The PDK used here is ASAP7 with modified .lib files: the timing, capacitance and power values were changed, while the .lef, .gds and wire RC files are unchanged. All results below are for the modified .lib, and differ from what the original PDK gives.

## config.mk

```make
export PLATFORM = asap7
export DESIGN_NAME = jtag_scan_master
export DESIGN_NICKNAME = d
export VERILOG_FILES = /design/src/rtl/jtag_master_pkg.sv /design/src/rtl/jtag_tck_gen.sv /design/src/rtl/jtag_scan_master.sv
export SDC_FILE = /design/constraint.sdc
export NUM_CORES = 1
export LEC_CHECK = 0
export BUFFER_PORTS_ARGS = -buffer_cell BUFx4_ASAP7_75t_R
export CORE_AREA = 2 2 14.5 20.9
export CORNER = WC
export CTS_CLUSTER_SIZE = 30
export DETAILED_ROUTE_END_ITERATION = 12
export DIE_AREA = 0 0 16.5 22.9
export HOLD_SLACK_MARGIN = 6.0
export PLACE_DENSITY = 0.7
export SKIP_CTS_REPAIR_TIMING = 1
export SYNTH_ARGS = -nofsm -noshare
export SYNTH_HDL_FRONTEND = slang
export SYNTH_SLANG_ARGS = --single-unit
export WC_NLDM_LIB_FILES = /design/modified/asap7sc7p5t_AO_RVT_SS_nldm_211120.lib /design/modified/asap7sc7p5t_INVBUF_RVT_SS_nldm_220122.lib /design/modified/asap7sc7p5t_OA_RVT_SS_nldm_211120.lib /design/modified/asap7sc7p5t_SIMPLE_RVT_SS_nldm_211120.lib /design/modified/asap7sc7p5t_SEQ_RVT_SS_nldm_220123.lib
```

## constraint.sdc

```tcl
# times in ps, capacitances in fF
create_clock -name clock -period 1745 [get_ports clock]
set_clock_uncertainty 5 [all_clocks]
set_input_delay 87.25 -clock clock [delete_from_list [all_inputs] [get_ports clock]]
set_output_delay 87.25 -clock clock [all_outputs]
set_load 1 [all_outputs]
```

## src/rtl/jtag_master_pkg.sv

```systemverilog
// Shared types and TAP walk constants for the JTAG scan master.
// Each TMS sequence is stored with bit i = TMS level on TCK cycle i.
package jtag_master_pkg;

    typedef enum logic [2:0] {
        ST_INIT,
        ST_IDLE,
        ST_PRE,
        ST_SHIFT,
        ST_POST,
        ST_DONE
    } state_t;

    localparam int INIT_TCKS   = 6;
    localparam int PRE_TCKS_DR = 3;
    localparam int PRE_TCKS_IR = 4;

    // RTI -> Select-DR -> Capture-DR -> Shift-DR, with Select-IR added for IR scans
    localparam logic [3:0] PRE_TMS_DR = 4'b0001;
    localparam logic [3:0] PRE_TMS_IR = 4'b0011;
    // Exit1 -> Update -> RTI
    localparam logic [1:0] POST_TMS   = 2'b01;

    function automatic logic pre_tms(input logic ir, input logic [1:0] idx);
        logic [3:0] seq;
        seq = ir ? PRE_TMS_IR : PRE_TMS_DR;
        return seq[idx];
    endfunction

endpackage

```

## src/rtl/jtag_tck_gen.sv

```systemverilog
// TCK generator: low phase then high phase of CLK_DIV clocks each, with
// single-clock strobes on the clocks where TCK rises and falls.
module jtag_tck_gen #(
    parameter int CLK_DIV = 2
) (
    input  logic clock,
    input  logic reset,
    input  logic enable,
    output logic tck,
    output logic fall_tick,
    output logic rise_tick
);

    localparam int CW = (CLK_DIV > 1) ? $clog2(CLK_DIV) : 1;

    logic [CW-1:0] cnt_reg;
    logic          tck_reg;
    logic          phase_end;

    assign phase_end = enable && (cnt_reg == CW'(CLK_DIV - 1));
    assign rise_tick = phase_end && !tck_reg;
    assign fall_tick = phase_end && tck_reg;
    assign tck       = tck_reg;

    always_ff @(posedge clock) begin
        if (reset || !enable) begin
            cnt_reg <= '0;
            tck_reg <= 1'b0;
        end else if (phase_end) begin
            cnt_reg <= '0;
            tck_reg <= ~tck_reg;
        end else begin
            cnt_reg <= cnt_reg + CW'(1);
        end
    end

endmodule

```

## src/rtl/jtag_scan_master.sv

```systemverilog
// JTAG initiator: walks the TAP from Run-Test/Idle through one IR or DR scan,
// shifting TDI LSB first and collecting TDO into scan_data_out.
module jtag_scan_master
    import jtag_master_pkg::*;
#(
    parameter  int CLK_DIV  = 2,
    parameter  int MAX_BITS = 32,
    localparam int LW       = $clog2(MAX_BITS + 1)
) (
    input  logic                clock,
    input  logic                reset,
    input  logic                start,
    input  logic                scan_ir,
    input  logic [LW-1:0]       scan_length,
    input  logic [MAX_BITS-1:0] scan_data_in,
    output logic                busy,
    output logic                done,
    output logic [MAX_BITS-1:0] scan_data_out,
    output logic                TCK,
    output logic                TMS,
    output logic                TDI,
    input  logic                TDO
);

    // Step counter also walks INIT, so it needs at least 3 bits
    localparam int SW = (LW > 3) ? LW : 3;
    localparam logic [LW-1:0] MAX_LEN = LW'(MAX_BITS);

    state_t              state_reg, state_next;
    logic [SW-1:0]       step_reg, step_next;
    logic                ir_reg, ir_next;
    logic [LW-1:0]       len_reg, len_next;
    logic [MAX_BITS-1:0] din_reg, din_next;
    logic [MAX_BITS-1:0] cap_reg, cap_next;
    logic [MAX_BITS-1:0] dout_reg, dout_next;
    logic                tms_reg, tms_next;
    logic                tdi_reg, tdi_next;

    logic                tck_en, fall_tick, rise_tick;
    logic [LW-1:0]       len_sat;
    logic [SW-1:0]       step_inc, pre_last, shift_last;
    logic [MAX_BITS-1:0] din_shift;
    logic [LW-1:0]       align_shift;

    assign len_sat     = (scan_length > MAX_LEN) ? MAX_LEN : scan_length;
    assign step_inc    = step_reg + SW'(1);
    assign pre_last    = ir_reg ? SW'(PRE_TCKS_IR - 1) : SW'(PRE_TCKS_DR - 1);
    assign shift_last  = SW'(len_reg) - SW'(1);
    assign din_shift   = din_reg >> 1;
    assign align_shift = MAX_LEN - len_reg;

    // A zero-length scan passes through PRE without ever starting TCK
    assign tck_en = (state_reg == ST_INIT) || (state_reg == ST_SHIFT) ||
                    (state_reg == ST_POST) ||
                    ((state_reg == ST_PRE) && (len_reg != '0));

    jtag_tck_gen #(
        .CLK_DIV(CLK_DIV)
    ) u_tck_gen (
        .clock    (clock),
        .reset    (reset),
        .enable   (tck_en),
        .tck      (TCK),
        .fall_tick(fall_tick),
        .rise_tick(rise_tick)
    );

    always_comb begin
        state_next = state_reg;
        step_next  = step_reg;
        ir_next    = ir_reg;
        len_next   = len_reg;
        din_next   = din_reg;
        cap_next   = cap_reg;
        dout_next  = dout_reg;
        tms_next   = tms_reg;
        tdi_next   = tdi_reg;

        case (state_reg)
            ST_INIT: begin
                if (fall_tick) begin
                    if (step_reg == SW'(INIT_TCKS - 1)) begin
                        state_next = ST_IDLE;
                        step_next  = '0;
                        tms_next   = 1'b0;
                    end else begin
                        step_next = step_inc;
                        tms_next  = (step_inc != SW'(INIT_TCKS - 1));
                    end
                end
            end
            ST_IDLE: begin
                tms_next = 1'b0;
                tdi_next = 1'b0;
                if (start) begin
                    state_next = ST_PRE;
                    step_next  = '0;
                    ir_next    = scan_ir;
                    len_next   = len_sat;
                    din_next   = scan_data_in;
                    cap_next   = '0;
                    tms_next   = (len_sat != '0) && pre_tms(scan_ir, 2'd0);
                end
            end
            ST_PRE: begin
                if (len_reg == '0) begin
                    state_next = ST_DONE;
                    dout_next  = '0;
                    tms_next   = 1'b0;
                end else if (fall_tick) begin
                    if (step_reg == pre_last) begin
                        state_next = ST_SHIFT;
                        step_next  = '0;
                        tms_next   = (len_reg == LW'(1));
                        tdi_next   = din_reg[0];
                    end else begin
                        step_next = step_inc;
                        tms_next  = pre_tms(ir_reg, step_inc[1:0]);
                    end
                end
            end
            ST_SHIFT: begin
                // TDO enters at the top; the result is right-aligned at the end
                if (rise_tick) begin
                    cap_next = {TDO, cap_reg[MAX_BITS-1:1]};
                end
                if (fall_tick) begin
                    if (step_reg == shift_last) begin
                        state_next = ST_POST;
                        step_next  = '0;
                        tms_next   = POST_TMS[0];
                        tdi_next   = 1'b0;
                    end else begin
                        step_next = step_inc;
                        din_next  = din_shift;
                        tdi_next  = din_shift[0];
                        tms_next  = (step_inc == shift_last);
                    end
                end
            end
            ST_POST: begin
                if (fall_tick) begin
                    if (step_reg == SW'(1)) begin
                        state_next = ST_DONE;
                        step_next  = '0;
                        tms_next   = 1'b0;
                        dout_next  = cap_reg >> align_shift;
                    end else begin
                        step_next = step_inc;
                        tms_next  = POST_TMS[1];
                    end
                end
            end
            ST_DONE: begin
                state_next = ST_IDLE;
            end
            default: begin
                state_next = ST_INIT;
            end
        endcase
    end

    always_ff @(posedge clock) begin
        if (reset) begin
            state_reg <= ST_INIT;
            step_reg  <= '0;
            ir_reg    <= 1'b0;
            len_reg   <= '0;
            din_reg   <= '0;
            cap_reg   <= '0;
            dout_reg  <= '0;
            tms_reg   <= 1'b1;
            tdi_reg   <= 1'b0;
        end else begin
            state_reg <= state_next;
            step_reg  <= step_next;
            ir_reg    <= ir_next;
            len_reg   <= len_next;
            din_reg   <= din_next;
            cap_reg   <= cap_next;
            dout_reg  <= dout_next;
            tms_reg   <= tms_next;
            tdi_reg   <= tdi_next;
        end
    end

    assign busy          = (state_reg != ST_IDLE) && (state_reg != ST_DONE);
    assign done          = (state_reg == ST_DONE);
    assign scan_data_out = dout_reg;
    assign TMS           = tms_reg;
    assign TDI           = tdi_reg;

endmodule

```

## asap7_excerpts/config.mk

```make
# Excerpt of asap7/config.mk
# A value set with ?= is a default, which the design's own settings replace.
export DONT_USE_CELLS          = *x1p*_ASAP7* *xp*_ASAP7*
export DONT_USE_CELLS          += SDF* ICG*
export MIN_ROUTING_LAYER       ?= M2
export MIN_CLK_ROUTING_LAYER   ?= M4
export MAX_ROUTING_LAYER       ?= M7
```

## asap7_excerpts/tech.lef

```lef
# Excerpt of asap7/lef/asap7_tech_1x_201209.lef
LAYER M2
  TYPE ROUTING ;
  DIRECTION HORIZONTAL ;
  WIDTH 0.018 ;
  PITCH 0.045 0.036 ;
END M2
LAYER M3
  TYPE ROUTING ;
  DIRECTION VERTICAL ;
  PITCH 0.036 ;
  WIDTH 0.018 ;
END M3
LAYER M4
  TYPE ROUTING ;
  DIRECTION HORIZONTAL ;
  PITCH 0.048 ;
  WIDTH 0.024 ;
END M4
LAYER M5
  TYPE ROUTING ;
  DIRECTION VERTICAL ;
  PITCH 0.048 ;
  WIDTH 0.024 ;
END M5
LAYER M6
  TYPE ROUTING ;
  DIRECTION HORIZONTAL ;
  PITCH 0.064 ;
  WIDTH 0.032 ;
END M6
LAYER M7
  TYPE ROUTING ;
  DIRECTION VERTICAL ;
  PITCH 0.064 ;
  WIDTH 0.032 ;
  TYPE ROUTING ;
  DIRECTION VERTICAL ;
END M7
# Excerpt of asap7/lef/asap7sc7p5t_28_R_1x_220121a.lef
SITE asap7sc7p5t
  CLASS CORE ;
  SIZE 0.054 BY 0.270 ;
END asap7sc7p5t
```

## asap7_excerpts/setRC.tcl

```tcl
# Excerpt of asap7/setRC.tcl
# Resistance in kohm and capacitance in fF, per um of wire. Final timing uses extracted values instead.
set_layer_rc -layer M2 -resistance 4.62311E-02 -capacitance 1.84542E-01
set_layer_rc -layer M3 -resistance 3.63251E-02 -capacitance 1.53955E-01
set_layer_rc -layer M4 -resistance 2.03083E-02 -capacitance 1.89434E-01
set_layer_rc -layer M5 -resistance 1.93005E-02 -capacitance 1.71593E-01
set_layer_rc -layer M6 -resistance 1.18619E-02 -capacitance 1.76146E-01
set_layer_rc -layer M7 -resistance 1.25311E-02 -capacitance 1.47030E-01
set_wire_rc -signal -resistance 3.23151E-02 -capacitance 1.73323E-01
set_wire_rc -clock -resistance 5.13971E-02 -capacitance 1.44549E-01
```

## asap7_excerpts/modified/cells.lib

```liberty
/* Modified .lib (not the original ASAP7 values) */
/* Excerpt of the modified library that the flow read. Cells: for some kinds of gate, the type with
   the most total area after synthesis of run 1. It also covers part of the worst setup path after
   layout of run 1. Some of that path's arcs have their delay table, with only the index points near
   the path's slews and loads. Where several tables fit an arc's edges, the slowest sets its delay;
   tables that set no delay on this path are left out. The other tables are samples, cut to their
   first index points. Units and nominal conditions, the same in each file, are given once.
   Everything else is left out. */
/* /design/modified/asap7sc7p5t_AO_RVT_SS_nldm_211120.lib (modified) */
library (asap7sc7p5t_AO_RVT_SS_nldm_211120) {
  delay_model : table_lookup;
  capacitive_load_unit (1,ff);
  leakage_power_unit : "1pW";
  time_unit : "1ps";
  voltage_unit : "1V";
  nom_voltage : 0.63;
  lu_table_template (delay_template_7x7_x1) {
    variable_1 : input_net_transition;
    variable_2 : total_output_net_capacitance;
  }
  cell (AO21x2_ASAP7_75t_R) {
    area : 0.10206;
    pin (Y) {
      direction : output;
      function : "(A1 * A2) + (B)";
      timing () {
        related_pin : "B";
        timing_sense : positive_unate;
        timing_type : combinational;
        when : "(!A1 * A2)";
        cell_fall (delay_template_7x7_x1) {
          index_1 ("20, 40");
          index_2 ("2.88, 5.76, 11.52");
          values ( \
            "66.8674, 79.1769, 100.559", \
            "73.8156, 86.0396, 107.432" \
          );
        }
      }
    }
    pin (A1) {
      direction : input;
      capacitance : 0.535551;
    }
    pin (A2) {
      direction : input;
      capacitance : 0.550873;
    }
    pin (B) {
      direction : input;
      capacitance : 0.5515;
    }
  }
  cell (AOI211x1_ASAP7_75t_R) {
    area : 0.17496;
    leakage_power () {
      value : 1237.88;
    }
    pin (Y) {
      direction : output;
      function : "(!A1 * !B * !C) + (!A2 * !B * !C)";
    }
    pin (A1) {
      direction : input;
      capacitance : 0.79116;
    }
    pin (A2) {
      direction : input;
      capacitance : 0.876576;
    }
    pin (B) {
      direction : input;
      capacitance : 0.852921;
    }
    pin (C) {
      direction : input;
      capacitance : 0.940585;
    }
  }
}
/* /design/modified/asap7sc7p5t_INVBUF_RVT_SS_nldm_220122.lib (modified) */
library (asap7sc7p5t_INVBUF_RVT_SS_nldm_211120) {
  lu_table_template (delay_template_7x7_x1) {
    variable_1 : input_net_transition;
    variable_2 : total_output_net_capacitance;
  }
  cell (BUFx2_ASAP7_75t_R) {
    area : 0.0729;
    leakage_power () {
      value : 1772.75;
    }
    pin (Y) {
      direction : output;
      function : "A";
      timing () {
        related_pin : "A";
        timing_sense : positive_unate;
        timing_type : combinational;
        cell_rise (delay_template_7x7_x1) {
          index_1 ("80, 160, 320");
          index_2 ("5.76, 11.52, 23.04");
          values ( \
            "112.477, 146.391, 213.16", \
            "138.622, 172.741, 239.496", \
            "175.282, 208.95, 275.763" \
          );
        }
      }
    }
    pin (A) {
      direction : input;
      capacitance : 0.52676;
    }
  }
  cell (INVx1_ASAP7_75t_R) {
    area : 0.04374;
    leakage_power () {
      value : 933.449;
    }
    pin (Y) {
      direction : output;
      function : "!A";
      timing () {
        related_pin : "A";
        timing_sense : negative_unate;
        timing_type : combinational;
        cell_rise (delay_template_7x7_x1) {
          index_1 ("5, 10");
          index_2 ("0.72, 1.44, 2.88");
          values ( \
            "9.63795, 14.1846, 23.1623", \
            "11.3543, 15.9323, 24.9204" \
          );
        }
      }
    }
    pin (A) {
      direction : input;
      capacitance : 0.787122;
    }
  }
}
/* /design/modified/asap7sc7p5t_OA_RVT_SS_nldm_211120.lib (modified) */
library (asap7sc7p5t_OA_RVT_SS_nldm_211120) {
  lu_table_template (delay_template_7x7_x1) {
    variable_1 : input_net_transition;
    variable_2 : total_output_net_capacitance;
  }
  power_lut_template (power_template_7x7_x1) {
    variable_1 : input_transition_time;
    variable_2 : total_output_net_capacitance;
  }
  cell (OA211x2_ASAP7_75t_R) {
    area : 0.11664;
    leakage_power () {
      value : 1616.2;
    }
    pin (Y) {
      direction : output;
      function : "(A1 * B * C) + (A2 * B * C)";
      timing () {
        related_pin : "A1";
        timing_sense : positive_unate;
        timing_type : combinational;
        cell_rise (delay_template_7x7_x1) {
          index_1 ("5, 10, 20");
          index_2 ("1.44, 2.88");
          values ( \
            "41.6173, 48.7942", \
            "43.1435, 50.3029", \
            "46.401, 53.5812" \
          );
        }
      }
      internal_power () {
        related_pin : "C";
        when : "(!A1 * A2 * B)";
        rise_power (power_template_7x7_x1) {
          index_1 ("5, 10");
          index_2 ("1.44, 2.88, 5.76");
          values ( \
            "0.139878, 0.143544, 0.148755", \
            "0.13922, 0.142897, 0.148157" \
          );
        }
      }
    }
    pin (A1) {
      direction : input;
      capacitance : 0.61995;
    }
    pin (A2) {
      direction : input;
      capacitance : 0.659522;
    }
    pin (B) {
      direction : input;
      capacitance : 0.499971;
    }
    pin (C) {
      direction : input;
      capacitance : 0.513964;
    }
  }
}
/* /design/modified/asap7sc7p5t_SIMPLE_RVT_SS_nldm_211120.lib (modified) */
library (asap7sc7p5t_SIMPLE_RVT_SS_nldm_211120) {
  lu_table_template (delay_template_7x7_x1) {
    variable_1 : input_net_transition;
    variable_2 : total_output_net_capacitance;
  }
  power_lut_template (power_template_7x7_x1) {
    variable_1 : input_transition_time;
    variable_2 : total_output_net_capacitance;
  }
  cell (AND2x2_ASAP7_75t_R) {
    area : 0.08748;
    leakage_power () {
      value : 1964.86;
    }
    pin (Y) {
      direction : output;
      function : "(A * B)";
    }
    pin (A) {
      direction : input;
      capacitance : 0.639919;
    }
    pin (B) {
      direction : input;
      capacitance : 0.701255;
    }
  }
  cell (AND3x1_ASAP7_75t_R) {
    area : 0.08748;
    pin (Y) {
      direction : output;
      function : "(A * B * C)";
      timing () {
        related_pin : "B";
        timing_sense : positive_unate;
        timing_type : combinational;
        cell_rise (delay_template_7x7_x1) {
          index_1 ("80, 160, 320");
          index_2 ("5.76, 11.52, 23.04");
          values ( \
            "117.024, 167.803, 268.758", \
            "133.536, 184.699, 285.838", \
            "158.186, 209.522, 311.271" \
          );
        }
      }
    }
    pin (A) {
      direction : input;
      capacitance : 0.784595;
    }
    pin (B) {
      direction : input;
      capacitance : 0.73092;
    }
    pin (C) {
      direction : input;
      capacitance : 0.72979;
    }
  }
  cell (MAJx2_ASAP7_75t_R) {
    area : 0.13122;
    leakage_power () {
      value : 4062.88;
    }
    pin (Y) {
      direction : output;
      function : "(A * B) + (A * C) + (B * C)";
      timing () {
        related_pin : "A";
        timing_sense : positive_unate;
        timing_type : combinational;
        cell_rise (delay_template_7x7_x1) {
          index_1 ("5, 10");
          index_2 ("1.44, 2.88");
          values ( \
            "33.6126, 39.8555", \
            "35.2295, 41.455" \
          );
        }
      }
    }
    pin (A) {
      direction : input;
      capacitance : 0.783791;
    }
    pin (B) {
      direction : input;
      capacitance : 1.47518;
    }
    pin (C) {
      direction : input;
      capacitance : 1.2445;
    }
  }
  cell (NAND2x1_ASAP7_75t_R) {
    area : 0.08748;
    leakage_power () {
      value : 1193.28;
    }
    pin (Y) {
      direction : output;
      function : "(!A) + (!B)";
    }
    pin (A) {
      direction : input;
      capacitance : 0.961895;
    }
    pin (B) {
      direction : input;
      capacitance : 0.961422;
    }
  }
  cell (NAND2x2_ASAP7_75t_R) {
    area : 0.1458;
    pin (Y) {
      direction : output;
      function : "(!A) + (!B)";
      timing () {
        related_pin : "A";
        timing_sense : negative_unate;
        timing_type : combinational;
        cell_rise (delay_template_7x7_x1) {
          index_1 ("20, 40");
          index_2 ("5.76, 11.52, 23.04");
          values ( \
            "40.5179, 62.5956, 106.182", \
            "49.6028, 71.5659, 115.051" \
          );
        }
      }
    }
    pin (A) {
      direction : input;
      capacitance : 1.86287;
    }
    pin (B) {
      direction : input;
      capacitance : 1.98739;
    }
  }
  cell (NOR2x1_ASAP7_75t_R) {
    area : 0.08748;
    leakage_power () {
      value : 960.296;
    }
    pin (Y) {
      direction : output;
      function : "(!A * !B)";
      timing () {
        related_pin : "A";
        timing_sense : negative_unate;
        timing_type : combinational;
        cell_rise (delay_template_7x7_x1) {
          index_1 ("5, 10, 20");
          index_2 ("0.72, 1.44");
          values ( \
            "14.6419, 19.5245", \
            "16.3556, 21.2745", \
            "19.3223, 24.2779" \
          );
        }
      }
    }
    pin (A) {
      direction : input;
      capacitance : 1.05303;
    }
    pin (B) {
      direction : input;
      capacitance : 1.07033;
    }
  }
  cell (OR2x2_ASAP7_75t_R) {
    area : 0.08748;
    pin (Y) {
      direction : output;
      function : "(A) + (B)";
      timing () {
        related_pin : "B";
        timing_sense : positive_unate;
        timing_type : combinational;
        cell_fall (delay_template_7x7_x1) {
          index_1 ("40, 80");
          index_2 ("1.44, 2.88");
          values ( \
            "56.2953, 62.7864", \
            "68.6642, 75.4459" \
          );
        }
      }
    }
    pin (A) {
      direction : input;
      capacitance : 0.648057;
    }
    pin (B) {
      direction : input;
      capacitance : 0.666945;
    }
  }
  cell (OR3x1_ASAP7_75t_R) {
    area : 0.08748;
    leakage_power () {
      value : 1454.11;
    }
    pin (Y) {
      direction : output;
      function : "(A) + (B) + (C)";
      internal_power () {
        related_pin : "C";
        rise_power (power_template_7x7_x1) {
          index_1 ("5, 10");
          index_2 ("0.72, 1.44, 2.88");
          values ( \
            "0.10316, 0.10686, 0.109779", \
            "0.101098, 0.104799, 0.107914" \
          );
        }
      }
    }
    pin (A) {
      direction : input;
      capacitance : 0.752375;
    }
    pin (B) {
      direction : input;
      capacitance : 0.699937;
    }
    pin (C) {
      direction : input;
      capacitance : 0.700651;
    }
  }
  cell (XNOR2x2_ASAP7_75t_R) {
    area : 0.16038;
    leakage_power () {
      value : 4559.14;
    }
    pin (Y) {
      direction : output;
      function : "(A * B) + (!A * !B)";
      timing () {
        related_pin : "A";
        timing_sense : negative_unate;
        timing_type : combinational;
        when : "!B";
        cell_fall (delay_template_7x7_x1) {
          index_1 ("80, 160");
          index_2 ("1.44, 2.88");
          values ( \
            "94.3441, 101.783", \
            "111.535, 118.905" \
          );
        }
      }
    }
    pin (A) {
      direction : input;
      capacitance : 1.08263;
    }
    pin (B) {
      direction : input;
      capacitance : 1.03055;
    }
  }
}
/* /design/modified/asap7sc7p5t_SEQ_RVT_SS_nldm_220123.lib (modified) */
library (asap7sc7p5t_SEQ_RVT_SS_nldm_220123) {
  lu_table_template (delay_template_7x7) {
    variable_1 : input_net_transition;
    variable_2 : total_output_net_capacitance;
  }
  power_lut_template (passive_power_template_7x1) {
    variable_1 : input_transition_time;
  }
  cell (DFFHQNx1_ASAP7_75t_R) {
    area : 0.2916;
    leakage_power () {
      value : 3337.13;
    }
    pin (QN) {
      direction : output;
      function : "IQN";
    }
    pin (CLK) {
      direction : input;
      capacitance : 0.442172;
      internal_power () {
        when : "(!D * !QN)";
        fall_power (passive_power_template_7x1) {
          index_1 ("5, 10");
          values ( \
            "0.451302, 0.449199" \
          );
        }
      }
    }
    pin (D) {
      direction : input;
      capacitance : 0.519479;
    }
    ff (IQN,IQNN) {
      clocked_on : "CLK";
      next_state : "!D";
    }
  }
  cell (DFFHQNx2_ASAP7_75t_R) {
    area : 0.30618;
    pin (QN) {
      direction : output;
      function : "IQN";
      timing () {
        related_pin : "CLK";
        timing_sense : non_unate;
        timing_type : rising_edge;
        cell_rise (delay_template_7x7) {
          index_1 ("40, 80");
          index_2 ("11.52, 23.04, 46.08, 92.16");
          values ( \
            "129.708, 166.985, 237.845, 378.089", \
            "139.623, 176.895, 247.752, 388.003" \
          );
        }
      }
    }
    pin (CLK) {
      direction : input;
      capacitance : 0.443688;
    }
    pin (D) {
      direction : input;
      capacitance : 0.519829;
    }
    ff (IQN,IQNN) {
      clocked_on : "CLK";
      next_state : "!D";
    }
  }
}
```

Results with the modified .lib:
### Yosys cells after proc, flatten, opt, wreduce, memory -nomap -nowiden

Cells that the tools add are included.

* $add $sub $neg: 4
* magnitude comparators: 2
* equal/unequal tests: 29
* shift-type cells: 1
* multiplexer cells: 54
* bitwise logic cells: 1
* reduce and logical (&&, ||, !) cells: 29

Operators by type and width (number)
* $mux W32: 8
* $pmux W32 S2: 3
* $mux W6: 11
* $shr A32 B6 Y32: 1
* $mux W3: 10
* $pmux W6 S5: 1
* $pmux W3 S6: 1
* $mux W1: 16
* $ne A2 B2 Y1 const B: 8
* $eq A6 B1 Y1 const B: 2
* $eq A6 B6 Y1: 2
* $reduce_bool A6 Y1: 2
* $ne A2 B1 Y1 const B: 5
* $reduce_and A5 Y1: 2
* $reduce_and A9 Y1: 1
* $reduce_and A4 Y1: 2
* $reduce_and A7 Y1: 1
* $add A6 B1 Y6 const B: 1
* $eq A3 B2 Y1 const B: 2
* $eq A3 B3 Y1 const B: 2
* $eq A6 B2 Y1: 1
* $eq A6 B3 Y1 const B: 1
* $gt A6 B6 Y1 const B: 1
* $logic_not A6 Y1: 1
* 25 further kinds: 35

* bits in registers: 116
* input bits: 43
* output and inout bits: 37
* word-level logic and storage cells: 131

### Longest topological paths before layout

Gate-level depths: netlist of run 1.

* word-level depth: 9
* gate-level depth with buffers: 10
* mapped depth without buffers: 7

### Hierarchy

A second synthesis of run 1 with hierarchy kept.

* cell total of the unflattened synthesis: 945
* area, all modules: 115.678 µm²

Modules (own cells, without submodules)
* jtag_scan_master: instances 1, cells an instance 935, area each 114.424 µm², sequential area each 33.242 µm²
* jtag_tck_gen: instances 1, cells an instance 10, area each 1.254 µm², sequential area each 0.583 µm²

### Worst setup path before layout of run 1

OpenSTA, ideal clock, no wires.

* kind: reg2reg
* from: register len_reg[0]
* to: register step_reg[2]
* setup time: 10.2 ps
* arrival time: 752.3 ps
* required time: 1729.8 ps
* setup slack: 977.5 ps
* stages on the path, launching flop included: 10
* path buffers: 2
* period minus slack after synthesis: 767.5 ps
* path through: DFFHQNx1 -> BUFx3 -> AND3x1 -> XNOR2x2 -> OR3x1 -> AO21x2 -> AO21x1 -> OA211x2 -> AO32x1 -> BUFx2

* longest elaborated chain between the ends: 7
* elaborated cells between the ends (all ways): 17
* classes of those cells: 1 x add/sub; 6 x eq/ne; 3 x mux; 7 x reduce/logical

RTL lines
* start, declared: line jtag_scan_master.sv:32 `logic [LW-1:0] len_reg, len_next;`
* start signal, assigned: line jtag_scan_master.sv:178 `len_reg <= len_next;`
* parallel branches: the longest is 7 deep, another holds $sub A6 B1 Y6
* end signal, assigned: line jtag_scan_master.sv:176 `step_reg <= step_next;`
* end, declared: line jtag_scan_master.sv:30 `logic [SW-1:0] step_reg, step_next;`

Parallel ways; which one is timed is not known. The select of a mux whose other input is x is not followed.
A chain may end at the register's enable or synchronous reset.

### Worst setup path after layout of run 1

* from: register len_reg[1]
* to: register din_reg[28]

* longest elaborated chain between the ends: 7
* elaborated cells between the ends (all ways): 10
* classes of those cells: 1 x add/sub; 3 x eq/ne; 6 x reduce/logical

RTL lines
* parallel branches: the longest is 6 deep, another holds $sub A6 B1 Y6
* $reduce_and A4 Y1 (no line) *
* end signal, assigned: line jtag_scan_master.sv:179 `din_reg <= din_next;`
* end, declared: line jtag_scan_master.sv:33 `logic [MAX_BITS-1:0] din_reg, din_next;`

Every way passes the cells marked *.

### The excerpt's cells in the synthesized netlist of run 1

Cells by type
* DFFHQNx1: number 116, total area 33.826 µm²
* OA211x2: number 93, total area 10.848 µm²
* OR3x1: number 97, total area 8.486 µm²
* AOI211x1: number 38, total area 6.648 µm²
* NAND2x1: number 58, total area 5.074 µm²
* BUFx2: number 62, total area 4.520 µm²
* NOR2x1: number 44, total area 3.849 µm²
* OR2x2: number 38, total area 3.324 µm²
* AND2x2: number 35, total area 3.062 µm²
* AND3x1: number 35, total area 3.062 µm²
* XNOR2x2: number 19, total area 3.047 µm²
* INVx1: number 59, total area 2.581 µm²
* NAND2x2: number 1, total area 0.146 µm²
* MAJx2: number 1, total area 0.131 µm²
* AO21x2: number 1, total area 0.102 µm²
* types not in the excerpt (27): number 234, total area 26.025 µm²
* all cells: number 931, total area 114.730 µm²

### Cell delays on the worst setup path of the routed design of run 1

With extracted wires. A load is pins plus wire; the timer also models wire resistance, so a delay can differ from the table's value at that load.

* kind: reg2reg
* clock arrival at the launching flip-flop: 254.2 ps

Arc by arc
* DFFHQNx2: arc CLK -> QN, edge in and out rise -> rise, input wire delay 0.0 ps, slew at the input 47.9 ps, load 29.12 fF, cell delay 185.8 ps
* AND3x1: arc B -> Y, edge in and out rise -> rise, input wire delay 0.8 ps, slew at the input 222.5 ps, load 6.57 fF, cell delay 150.0 ps
* XNOR2x2: arc A -> Y, edge in and out rise -> fall, input wire delay 0.6 ps, slew at the input 146.1 ps, load 0.79 fF, cell delay 105.2 ps
* OR3x1: arc C -> Y, edge in and out fall -> fall, input wire delay 0.1 ps, slew at the input 23.2 ps, load 0.89 fF, cell delay 60.2 ps
* AO21x2: arc B -> Y, edge in and out fall -> fall, input wire delay 0.1 ps, slew at the input 25.4 ps, load 4.80 fF, cell delay 76.4 ps
* OR2x2: arc B -> Y, edge in and out fall -> fall, input wire delay 1.0 ps, slew at the input 50.9 ps, load 2.68 fF, cell delay 65.3 ps
* NAND2x2: arc A -> Y, edge in and out fall -> rise, input wire delay 0.2 ps, slew at the input 31.1 ps, load 17.02 fF, cell delay 87.0 ps
* BUFx2: arc A -> Y, edge in and out rise -> rise, input wire delay 3.6 ps, slew at the input 162.1 ps, load 15.45 fF, cell delay 194.1 ps
* AOI211x1: arc A2 -> Y, edge in and out rise -> fall, input wire delay 4.2 ps, slew at the input 220.8 ps, load 0.62 fF, cell delay 92.7 ps

* arrival time: 1281.5 ps
* required time: 1972.0 ps
* setup slack: 690.6 ps

Results with the modified .lib:
==> results of run 1 <==
[placed cells by master, fill, tap and decap left out, types with 20 or more instances in the layout]
cell type  instances
NAND2x1           58
BUFx2             94
NOR2x1            44
OR3x1             97
AO21x1            43
OAI22x1           26
OR2x2             38
AND3x1            35
DFFHQNx1         114
OA211x2           93
AND2x2            35
AOI211x1          38
BUFx4             79
BUFx10            20
OA21x2            79
INVx1             56
[Yosys cell counts, drive strengths merged, types with 4 or more instances]
cell type    n  area, um^2
OA21        79       8.063
AND3        35       3.062
DFFHQN     116       33.83
AO21        44       3.864
XOR2         7       1.123
AO32         5      0.5832
AND4         5      0.5249
XNOR2       19       3.047
AOI21        9       1.050
AND2        36       3.208
OR3         97       8.486
OR4         12       1.225
OA22         5      0.7290
OAI21        4      0.4666
NAND2       59       5.220
OR2         38       3.324
NOR2        44       3.849
AOI211      38       6.648
INV         59       2.581
OAI22       26       3.791
OA211       93       10.85
BUF         89       7.334
[path summary, 6_finish.rpt]
path,cells after the start,from,end,slack (ps)
max,8,len_reg[1]$_SDFFE_PP0P_,din_reg[28]$_SDFFE_PP0P_,691
min,4,reset,TMS$_SDFFE_PP1P_,28
max reg2reg,8,len_reg[1]$_SDFFE_PP0P_,din_reg[28]$_SDFFE_PP0P_,691
min reg2reg,1,scan_data_out[4]$_SDFFE_PP0P_,scan_data_out[4]$_SDFFE_PP0P_,75
[routing by layer]
metal	share of wire [%]	wire, um	up-vias
M6	0	0	0
M5	1.7	43	0
M2	36	909	4847
M7	0	0	-
M4	7.7	194	44
M1	-	-	3534
M3	54	1359	415
[through the flow]
step | cells | hold slack [ps] | instance area [um^2]
6_report | 1188 | 27.88 | 132.1
5_1_grt | 1188 | 17.92 | 132.1
4_1_cts | 1102 | -83.01 | 125.7
3_5_place_dp | 1070 | 75.82 | 120.6
3_3_place_gp | 1070 | 74.98 | 120.6
2_1_floorplan | 931 | 73.39 | 114.7
[logic make-up after synthesis]
group	Yosys count	synth area share (%)
AND/OR/NAND/NOR	331	25.81
buffers and inverters	148	8.642
XOR/XNOR	26	3.635
adder cells (fa/ha/maj)	1	0.1144
flip-flops	116	29.48
AO/OA/AOI/OAI	309	32.32
[area by class of cell]
cell class	instances	area (um^2)	area share (%)
Clock buffer	21	4.155	3.147
Timing Repair Buffer	176	15.48	11.73
Multi-Input combinational cell	667	70.99	53.76
Sequential cell	116	33.85	25.64
Inverter	59	2.639	1.998
Tap cell	138	4.024	3.047
Clock inverter	11	0.9040	0.6846
[power by group through the flow]
stage / clock network [mW] / logic (mW) / registers [mW]
floorplan: 0 / 0.00585 / 0.0647
global placement: 0 / 0.00812 / 0.0651
detailed placement: 0 / 0.00813 / 0.0651
CTS: 0.0787 / 0.00814 / 0.0623
global route: 0.0811 / 0.0115 / 0.0624
finish: 0.0781 / 0.0110 / 0.0623
[worst register-to-register path, stage delays in order (launching register included)]
cell and delay, ps:
DFFHQNx2 186, AND3x1 151, XNOR2x2 106, OR3x1 60, AO21x2 77, OR2x2 66, NAND2x2 87, BUFx2 198
AOI211x1 97
==> out/results.txt, run 1 <==
Min Tclk post-route: 1054 ps
Die ar.: 377.9 um^2
CP endpoint kind: flip-flop
Critical path required time: 1972 ps
Fin util: 57.07%
Top Family by Delay on Critical Path: simple AND/OR/NAND/NOR gates
Switching pwr: 0.03417 mW
Critical path type: reg -> reg
Peak supply drop: 577.4 uV
Final Setup Violations: 0
Switching Fraction: 22.55%
Pwr/cell area: 1147 nW/um^2
Drt via density: 7.441
Largest stage delay, worst path: 194 ps
Max Fanout on Critical Path: 33
GR M2 Demand/Resource: 15.36%
Core Area: 231.4 um^2
Netlist cell types: 42
CP Cell Sequence: AND3x1 > XNOR2x2 > OR3x1 > AO21x2 > OR2x2 > NAND2x2 > BUFx2 > AOI211x1
Cells after synthesis: 931
Startpoint Class: flip-flop
Die Y: 22.90 um
Pre-CTS setup slack: 711.0 ps
Worst Hold Class: in -> reg
FF+latch count, synth: 116
Row Count: 69
Crit path buf inv count: 1
Int Power: 0.1155 mW
GR peak layer: M3
Vias in the first global route: 7,720
Synthesized area per cell: 0.1232 um^2
Fin nets: 1,080
Htree depth: 4
Slowest CP cell: BUFx2
Cell area after synthesis: 114.7 um^2
Fillers: 1,192
Root buf cell: BUFx4
Pin count of the biggest net entering global routing: 94
Ys flop type: DFFHQNx1
Worst-Skew Late Latency: 256 ps
Post-DP HPWL: 1778 um
GP Congestion: 0.5563
Sequential fraction of the synthesis area: 29.48%
Vias: 8,840
Post-Syn Nets: 974
Routed len/inst: 2.109 um
Gr ovfl total: 0
TritonCTS buffer count: 17
Unrepaired setup endpoints after global routing: false
DRC violations left: 0
Async S/R FF share, synth: 0%
Setup WS post-layout: 690.6 ps
Layout cell share with drive strength beyond 1: 47.33%
Least-Margin Pin Slew: 304.3 ps
I/O pin cnt: 80
Power share of the sequential group: 41.1%
GRT M4 Usage: 2.621%
Synth Warn #: 1
Clk sinks: 116
Static Leak: 1875 nW
Initial Util: 49.58%
Max clock buf depth: 2
GR Util M3: 16.91%
Area delta synth->final: 15.10%
First-pass GRT wire length: 3812 um
Total GRT Usage: 7.632%
Total Routed Length: 2506 um
Final Hold Violating Endpoints: 0
TritonCTS clock tree: done
Rel. slew slack: 4.917%
FMAX: 948.4 MHz
Worst EP arrival: 1281 ps
DRT antenna net count: 0
Combinational Power Share: 7.3%
Port-buffer cells: 79
Clock Pin Slew Worst Setup and Hold Paths: 48 ps
Die width: 16.50 um
Clock Power Share: 51.6%
DR iter-0 viols: 208
Final setup TNS: 0 ps
Final worst path period share: 60.43%
MaxCap Viol Count: 0
Status: finished, final reports clean
Slew Viols, Final: 0
TritonRoute pass-1 iters: 5
Tot Pwr: 0.1515 mW
ANT cells: 0
No activity file was read; power rests on OpenSTA's default activity.
==> run 2, diff against run 1 <==
- PLACE_DENSITY: 0.7 -> 0.73
- clock period: 1745 -> 904 ps (I/O delays scaled with it)
Results with the modified .lib:
==> run 2 against run 1 <==
Against the previous run: critical path depth grew 1; first-iteration DRC count grew 57%; wire length grew 3.5%; critical path type unchanged; largest power group unchanged; highest routed layer unchanged.
==> out/results.txt, run 2 (synthesized netlist as in run 1, its figures left out) <==
DRC violations left: 0 (unchanged)
TritonRoute pass-1 iters: 4 (was 5)
Area delta synth->final: 18.21% (was 15.10%)
FMAX: 1151 MHz (was 948.4 MHz)
Fin nets: 1,130 (was 1,080)
Total Routed Length: 2593 um (was 2506 um)
Root buf cell: BUFx4 (unchanged)
Hold depth: 6 (was 4)
Htree depth: 4 (unchanged)
DR iter-0 viols: 326 (was 208)
Pin count of the biggest net entering global routing: 63 (was 94)
I/O pin cnt: 80 (unchanged)
Post-route design area: 135.6 um^2 (was 132.1 um^2)
Critical path type: reg -> reg (unchanged)
Worst reg-to-reg path cell count: 9 (was 8)
Switching pwr: 0.06311 mW (was 0.03417 mW)
Layout cell share with drive strength beyond 1: 49.73% (was 47.33%)
Clock Power Share: 49.3% (was 51.6%)
TritonCTS buffer count: 17 (unchanged)
Min Tclk post-route: 868.5 ps (was 1054 ps)
CP endpoint kind: flip-flop (unchanged)
FF-to-FF Start: len_reg[1]$_SDFFE_PP0P_ (unchanged)
Static Leak: 1957 nW (was 1875 nW)
Vias in the first global route: 7,872 (was 7,720)
First-pass GRT wire length: 3791 um (was 3812 um)
Max clock buf depth: 2 (unchanged)
ANT cells: 0 (unchanged)
Switching Fraction: 22.57% (was 22.55%)
Critical path required time: 1135 ps (was 1972 ps)
Port-buffer cells: 79 (unchanged)
Final Hold Violating Endpoints: 0 (unchanged)
Worst EP arrival: 1100 ps (was 1281 ps)
Combinational Power Share: 7.7% (was 7.3%)
Die ar.: 377.9 um^2 (unchanged)
Vias: 8,990 (was 8,840)
Gr ovfl total: 0 (unchanged)
Internal reg-to-reg setup slack: 35 ps (was 691 ps)
Core Area: 231.4 um^2 (unchanged)
Peak supply drop: 926.0 uV (was 577.4 uV)
TritonCTS clock tree: done (unchanged)
Slew Viols, Final: 0 (unchanged)
Clock Pin Slew Worst Setup and Hold Paths: 48 ps (about the same)
Int Power: 0.2145 mW (was 0.1155 mW)
Least-Margin Pin Slew: 257.7 ps (was 304.3 ps)
Worst Hold Endpoint: din_reg[28]$_SDFFE_PP0P_ (was TMS$_SDFFE_PP1P_)
Die width: 16.50 um (unchanged)
MaxCap Viol Count: 0 (unchanged)
Final worst path period share: 96.07% (was 60.43%)
Initial Util: 49.58% (unchanged)
Row Count: 69 (unchanged)
Post-DP HPWL: 1817 um (was 1778 um)
Final setup TNS: 0 ps (unchanged)
Power share of the sequential group: 42.9% (was 41.1%)
Most frequent cells in the layout: BUFx2 (135), DFFHQNx1 (114), OR3x1 (97) (was DFFHQNx1 (114), OR3x1 (97), BUFx2 (94))
Drt via density: 7.262 (was 7.441)
Max Fanout on Critical Path: 37 (was 33)
Hold path start: scan_data_in[28] (was reset)
Startpoint Class: flip-flop (unchanged)
Total GRT Usage: 7.666% (was 7.632%)
Clk sinks: 116 (unchanged)
Placed Area: 122.2 um^2 (was 120.6 um^2)
Rel. slew slack: 19.47% (was 4.917%)
Routed len/inst: 2.095 um (was 2.109 um)
Die Y: 22.90 um (unchanged)
Status: finished, final reports clean (unchanged)
Final Setup Violations: 0 (unchanged)
GP Congestion: 0.5642 (was 0.5563)
Worst-Skew Late Latency: 256 ps (about the same)
Pwr/cell area: 2062 nW/um^2 (was 1147 nW/um^2)
Reg-to-reg endpoint: din_reg[6]$_SDFFE_PP0P_ (was din_reg[28]$_SDFFE_PP0P_)
Unrepaired setup endpoints after global routing: false (unchanged)
Most common cell after layout, fill and taps aside: BUFx2 (was DFFHQNx1)
Worst Hold Class: in -> reg (unchanged)
DRT antenna net count: 0 (unchanged)
run 2: layout make-up:
| class | count | area, um^2 |
|---|---|---|
| Clock buffer | 21 | 3.791 |
| Clock inverter | 11 | 0.7873 |
| Fill cell | 1184 | 95.76 |
| Inverter | 59 | 2.639 |
| Multi-Input combinational cell | 667 | 70.99 |
| Sequential cell | 116 | 33.85 |
| Tap cell | 138 | 4.024 |
| Timing Repair Buffer | 226 | 19.54 |
run 2: metal layers:
layer | up-vias | wire (um) | GRT usage [%]
M6 | 0 | 0 | 0
M2 | 4849 | 896 | 15.07
M3 | 432 | 1391 | 16.69
M4 | 75 | 220 | 2.822
M1 | 3634 | - | -
M5 | 0 | 85 | 2.407
M7 | - | 0 | 0
run 2: power groups by stage:
stage | Clock [mW] | Combinational [mW] | Sequential [mW]
final | 0.138 | 0.0216 | 0.120
after global routing | 0.145 | 0.0224 | 0.120
after CTS | 0.139 | 0.0146 | 0.120
after detailed placement | 0 | 0.0146 | 0.125
after global placement | 0 | 0.0146 | 0.125
after floorplan | 0 | 0.0101 | 0.125
run 2: worst max-delay path by stage:
stage / from / to / slack (ps)
CTS: len_reg[1]$_SDFFE_PP0P_ / din_reg[6]$_SDFFE_PP0P_ / 40
finish: len_reg[1]$_SDFFE_PP0P_ / din_reg[6]$_SDFFE_PP0P_ / 35
global route: len_reg[1]$_SDFFE_PP0P_ / din_reg[7]$_SDFFE_PP0P_ / 14
floorplan: len_reg[0]$_SDFFE_PP0P_ / step_reg[2]$_SDFFE_PP0P_ / 137
global placement: len_reg[1]$_SDFFE_PP0P_ / din_reg[5]$_SDFFE_PP0P_ / 66
detailed placement: len_reg[1]$_SDFFE_PP0P_ / din_reg[7]$_SDFFE_PP0P_ / 57
run 2: per-stage QoR:
step / hold WS, ps / utilization, % / worst slack (ps) / total power [mW] / instances
after floorplan: 73.39 / - / 136.5 / 0.1347 / 931
after global placement: 75.16 / 52.81 / 65.87 / 0.1400 / 1086
after detailed placement: 75.84 / 52.81 / 57.41 / 0.1400 / 1086
after CTS: -122.3 / 54.79 / 39.52 / 0.2739 / 1118
after global routing: 4.971 / 58.61 / 14.12 / 0.2872 / 1238
final: 16.55 / 58.61 / 35.49 / 0.2796 / 1238
run 2: worst max-delay path, stage by stage (launching register included):
cell      delay, ps
DFFHQNx2        126
BUFx5           165
NAND2x1          58
OR4x1            85
OA21x2           35
AO21x2           69
OR2x2            67
NAND2x2          58
BUFx2           112
AOI211x1         62
==> run 3, diff against run 2 <==
- BUFFER_PORTS_ARGS: -buffer_cell BUFx4_ASAP7_75t_R -> not set
- CORE_AREA: 2 2 14.5 20.9 -> 1.2 1.2 13.8 20.2
- DIE_AREA: 0 0 16.5 22.9 -> 0 0 15 21.4
- DONT_BUFFER_PORTS: not set -> 1
- PLACE_DENSITY: 0.73 -> 0.69
- SYNTH_HIERARCHICAL: not set -> 1
- SYNTH_MINIMUM_KEEP_SIZE: not set -> 0
Results with the modified .lib:
==> run 3 against run 2 <==
Against the previous run: the run now ends with hold timing unresolved; die area is 15% lower; area after synthesis is 0.83% higher; register-to-register slack worse by 13 ps; largest cell class unchanged.
==> out/results.txt, run 3 <==
Status: finished, violations left (was finished, final reports clean)
Violated checks: hold timing
Max clock buf depth: 2 (unchanged)
Worst EP arrival: 1093 ps (was 1100 ps)
WHS: -212.2 ps (was 16.55 ps)
Root buf cell: BUFx4 (unchanged)
Sequential fraction of the synthesis area: 29.24% (was 29.48%)
Synthesized area per cell: 0.1224 um^2 (was 0.1232 um^2)
Total GRT Usage: 9.759% (was 7.666%)
DRC violations left: 0 (unchanged)
Vias in the first global route: 7,796 (was 7,872)
Most common cell after layout, fill and taps aside: DFFHQNx1 (was BUFx2)
Least-Margin Pin Slew: 258.8 ps (was 257.7 ps)
Final Setup Violations: 0 (unchanged)
Critical path required time: 1116 ps (was 1135 ps)
Row Count: 69 (unchanged)
Post-Syn Nets: 988 (was 974)
Crit path buf inv count: 1 (was 2)
Critical path type: reg -> reg (unchanged)
Hold depth: 1 (was 6)
First-pass GRT wire length: 4057 um (was 3791 um)
Hold path start: reset (was scan_data_in[28])
Static Leak: 1720 nW (was 1957 nW)
I/O pin cnt: 80 (unchanged)
MaxCap Viol Count: 0 (unchanged)
Synth top cells by count: DFFHQNx1 (116), OA211x2 (94), OR3x1 (92) (was DFFHQNx1 (116), OR3x1 (97), OA211x2 (93))
ANT cells: 0 (unchanged)
Worst Hold Class: in -> reg (unchanged)
Count leader, synth: DFFHQNx1 (unchanged)
Synth top area cells: DFFHQNx1 (29%), OA211x2 (9.5%), OR3x1 (7.0%), AOI211x1 (5.0%), OA21x2 (4.9%) (was DFFHQNx1 (29%), OA211x2 (9.5%), OR3x1 (7.4%), OA21x2 (7.0%), AOI211x1 (5.8%))
Slew Viols, Final: 0 (unchanged)
Rel. slew slack: 19.13% (was 19.47%)
Cells after synthesis: 945 (was 931)
Synth Warn #: 33 (was 1)
Startpoint Class: flip-flop (unchanged)
Fillers: 1,244 (was 1,184)
Port-buffer cells: 0 (was 79)
Final worst path period share: 97.51% (was 96.07%)
Cell area after synthesis: 115.7 um^2 (was 114.7 um^2)
Post-DP HPWL: 1917 um (was 1817 um)
GP Congestion: 0.6142 (was 0.5642)
Drt via density: 7.939 (was 7.262)
Die Y: 21.40 um (was 22.90 um)
Gr ovfl total: 0 (unchanged)
Ys flop type: DFFHQNx1 (unchanged)
Reg-to-reg endpoint: din_reg[25]$_SDFFE_PP0P_ (was din_reg[6]$_SDFFE_PP0P_)
TritonRoute pass-1 iters: 4 (unchanged)
Core Area: 233.4 um^2 (was 231.4 um^2)
Htree depth: 4 (unchanged)
DR iter-0 viols: 202 (was 326)
Internal reg-to-reg setup slack: 22 ps (was 35 ps)
DRT antenna net count: 0 (unchanged)
Final setup TNS: 0 ps (unchanged)
Final Hold Violating Endpoints: 81 (was 0)
Netlist cell types: 43 (was 42)
Routed len/inst: 2.377 um (was 2.095 um)
FF+latch count, synth: 116 (unchanged)
CP endpoint kind: flip-flop (unchanged)
Die ar.: 321.0 um^2 (was 377.9 um^2)
Fin nets: 1,013 (was 1,130)
Pwr/cell area: 3697 nW/um^2 (was 2062 nW/um^2)
TritonCTS clock tree: done (unchanged)
Clock Pin Slew Worst Setup and Hold Paths: 47 ps (was 48 ps)
Pin count of the biggest net entering global routing: 88 (was 63)
Initial Util: 49.56% (was 49.58%)
Total Routed Length: 2662 um (was 2593 um)
FMAX: 1134 MHz (was 1151 MHz)
Unrepaired setup endpoints after global routing: false (unchanged)
Min Tclk post-route: 881.5 ps (was 868.5 ps)
Layout cell share with drive strength beyond 1: 41.55% (was 49.73%)
Die width: 15 um (was 16.50 um)
Slowest CP cell: OR3x4 (was BUFx5)
Largest stage delay, worst path: 141 ps (was 165 ps)
Most frequent cells in the layout: DFFHQNx1 (114), OA211x2 (94), OR3x1 (92) (was BUFx2 (135), DFFHQNx1 (114), OR3x1 (97))
Pre-CTS setup slack: 26.42 ps (was 57.41 ps)
Area delta synth->final: 8.608% (was 18.21%)
Multi-input gate area: 72.43 um^2 (was 70.99 um^2)
Max Fanout on Critical Path: 40 (was 37)
Worst-Skew Late Latency: 257 ps (was 256 ps)
CP Cell Sequence: BUFx6f > AND5x1 > XNOR2x2 > XNOR2x1 > OA31x2 > OR3x4 > OA211x2 > AOI211x1 (was BUFx5 > NAND2x1 > OR4x1 > OA21x2 > AO21x2 > OR2x2 > NAND2x2 > BUFx2 > AOI211x1)
FF-to-FF Start: len_reg[0]$_SDFFE_PP0P_ (was len_reg[1]$_SDFFE_PP0P_)
Clk sinks: 116 (unchanged)
Vias: 8,892 (was 8,990)
Tot Pwr: 0.4645 mW (was 0.2796 mW)
Register area: 33.85 um^2 (unchanged)
TritonCTS buffer count: 17 (unchanged)
Async S/R FF share, synth: 0% (unchanged)
Leading area contributor after synthesis: DFFHQNx1 (unchanged)
Top Family by Delay on Critical Path: simple AND/OR/NAND/NOR gates (was buffers and inverters)
Peak supply drop: 1473 uV (was 926.0 uV)
Setup WS post-layout: 22.50 ps (was 35.49 ps)
Worst Hold Endpoint: cap_reg[1]$_SDFFE_PP0P_ (was din_reg[28]$_SDFFE_PP0P_)
Worst reg-to-reg path cell count: 8 (was 9)
Top cell type's share of synthesized area: 29.24% (was 29.48%)
## run 3: report_power, final
group | switching (mW) | internal, mW
Clock | 0.0578 | 0.0820
Combinational | 0.0929 | 0.0755
Sequential | 0.0126 | 0.142
Total | 0.163 | 0.300
## run 3: worst max-delay path by stage
stage	start	end	slack, ps	depth (start not counted)
after floorplan	len_reg[2]$_SDFFE_PP0P_	scan_data_out[1]$_SDFFE_PP0P_	2	12
final	len_reg[0]$_SDFFE_PP0P_	din_reg[25]$_SDFFE_PP0P_	22	8
after detailed placement	len_reg[0]$_SDFFE_PP0P_	din_reg[18]$_SDFFE_PP0P_	26	8
after global placement	len_reg[0]$_SDFFE_PP0P_	din_reg[24]$_SDFFE_PP0P_	35	8
after global routing	len_reg[0]$_SDFFE_PP0P_	din_reg[18]$_SDFFE_PP0P_	2	8
after CTS	len_reg[0]$_SDFFE_PP0P_	din_reg[18]$_SDFFE_PP0P_	7	8
## run 3: worst reg2reg max path, stage delays in order (launching register included)
cell,delay (ps)
DFFHQNx2,95
BUFx6f,111
AND5x1,127
XNOR2x2,100
XNOR2x1,64
OA31x2,55
OR3x4,141
OA211x2,111
AOI211x1,34
## run 3: area by class of cell
class                      instances  share of cell area (%)
clock buffer                      18                   2.843
clock inverter                    13                  0.8240
inverter                          59                   2.100
multi-input combinational        681                   57.65
sequential                       116                   26.95
tap                              138                   3.203
timing repair buffer              95                   6.429
## run 3: per-stage QoR
step / std cells / hold slack [ps] / util, % / instance area (um^2)
floorplan: 945 / 65.04 / - / 116.5
global placement: 1033 / 51.42 / 50.06 / 116.8
detailed placement: 1033 / 50.32 / 50.06 / 116.8
CTS: 1064 / -226.0 / 52.04 / 121.5
global route: 1120 / -229.3 / 53.83 / 125.6
finish: 1120 / -212.2 / 53.83 / 125.6
## run 3: kinds of logic after synthesis
family          share of synthesized area, %
xor+xnor                               2.949
simple gates                           28.04
flops                                  29.24
compound gates                         31.23
buf+inv                                8.533
## run 3: routing by layer
layer | share of wire, % | track usage [%] | wire [um] | up-vias
M1 | - | - | - | 3445
M2 | 35 | 19.88 | 944 | 4926
M3 | 55 | 22.01 | 1466 | 441
M4 | 6.4 | 2.316 | 171 | 80
M5 | 3.0 | 2.741 | 79 | 0
M6 | 0 | 0 | 0 | 0
M7 | 0 | 0 | 0 | -
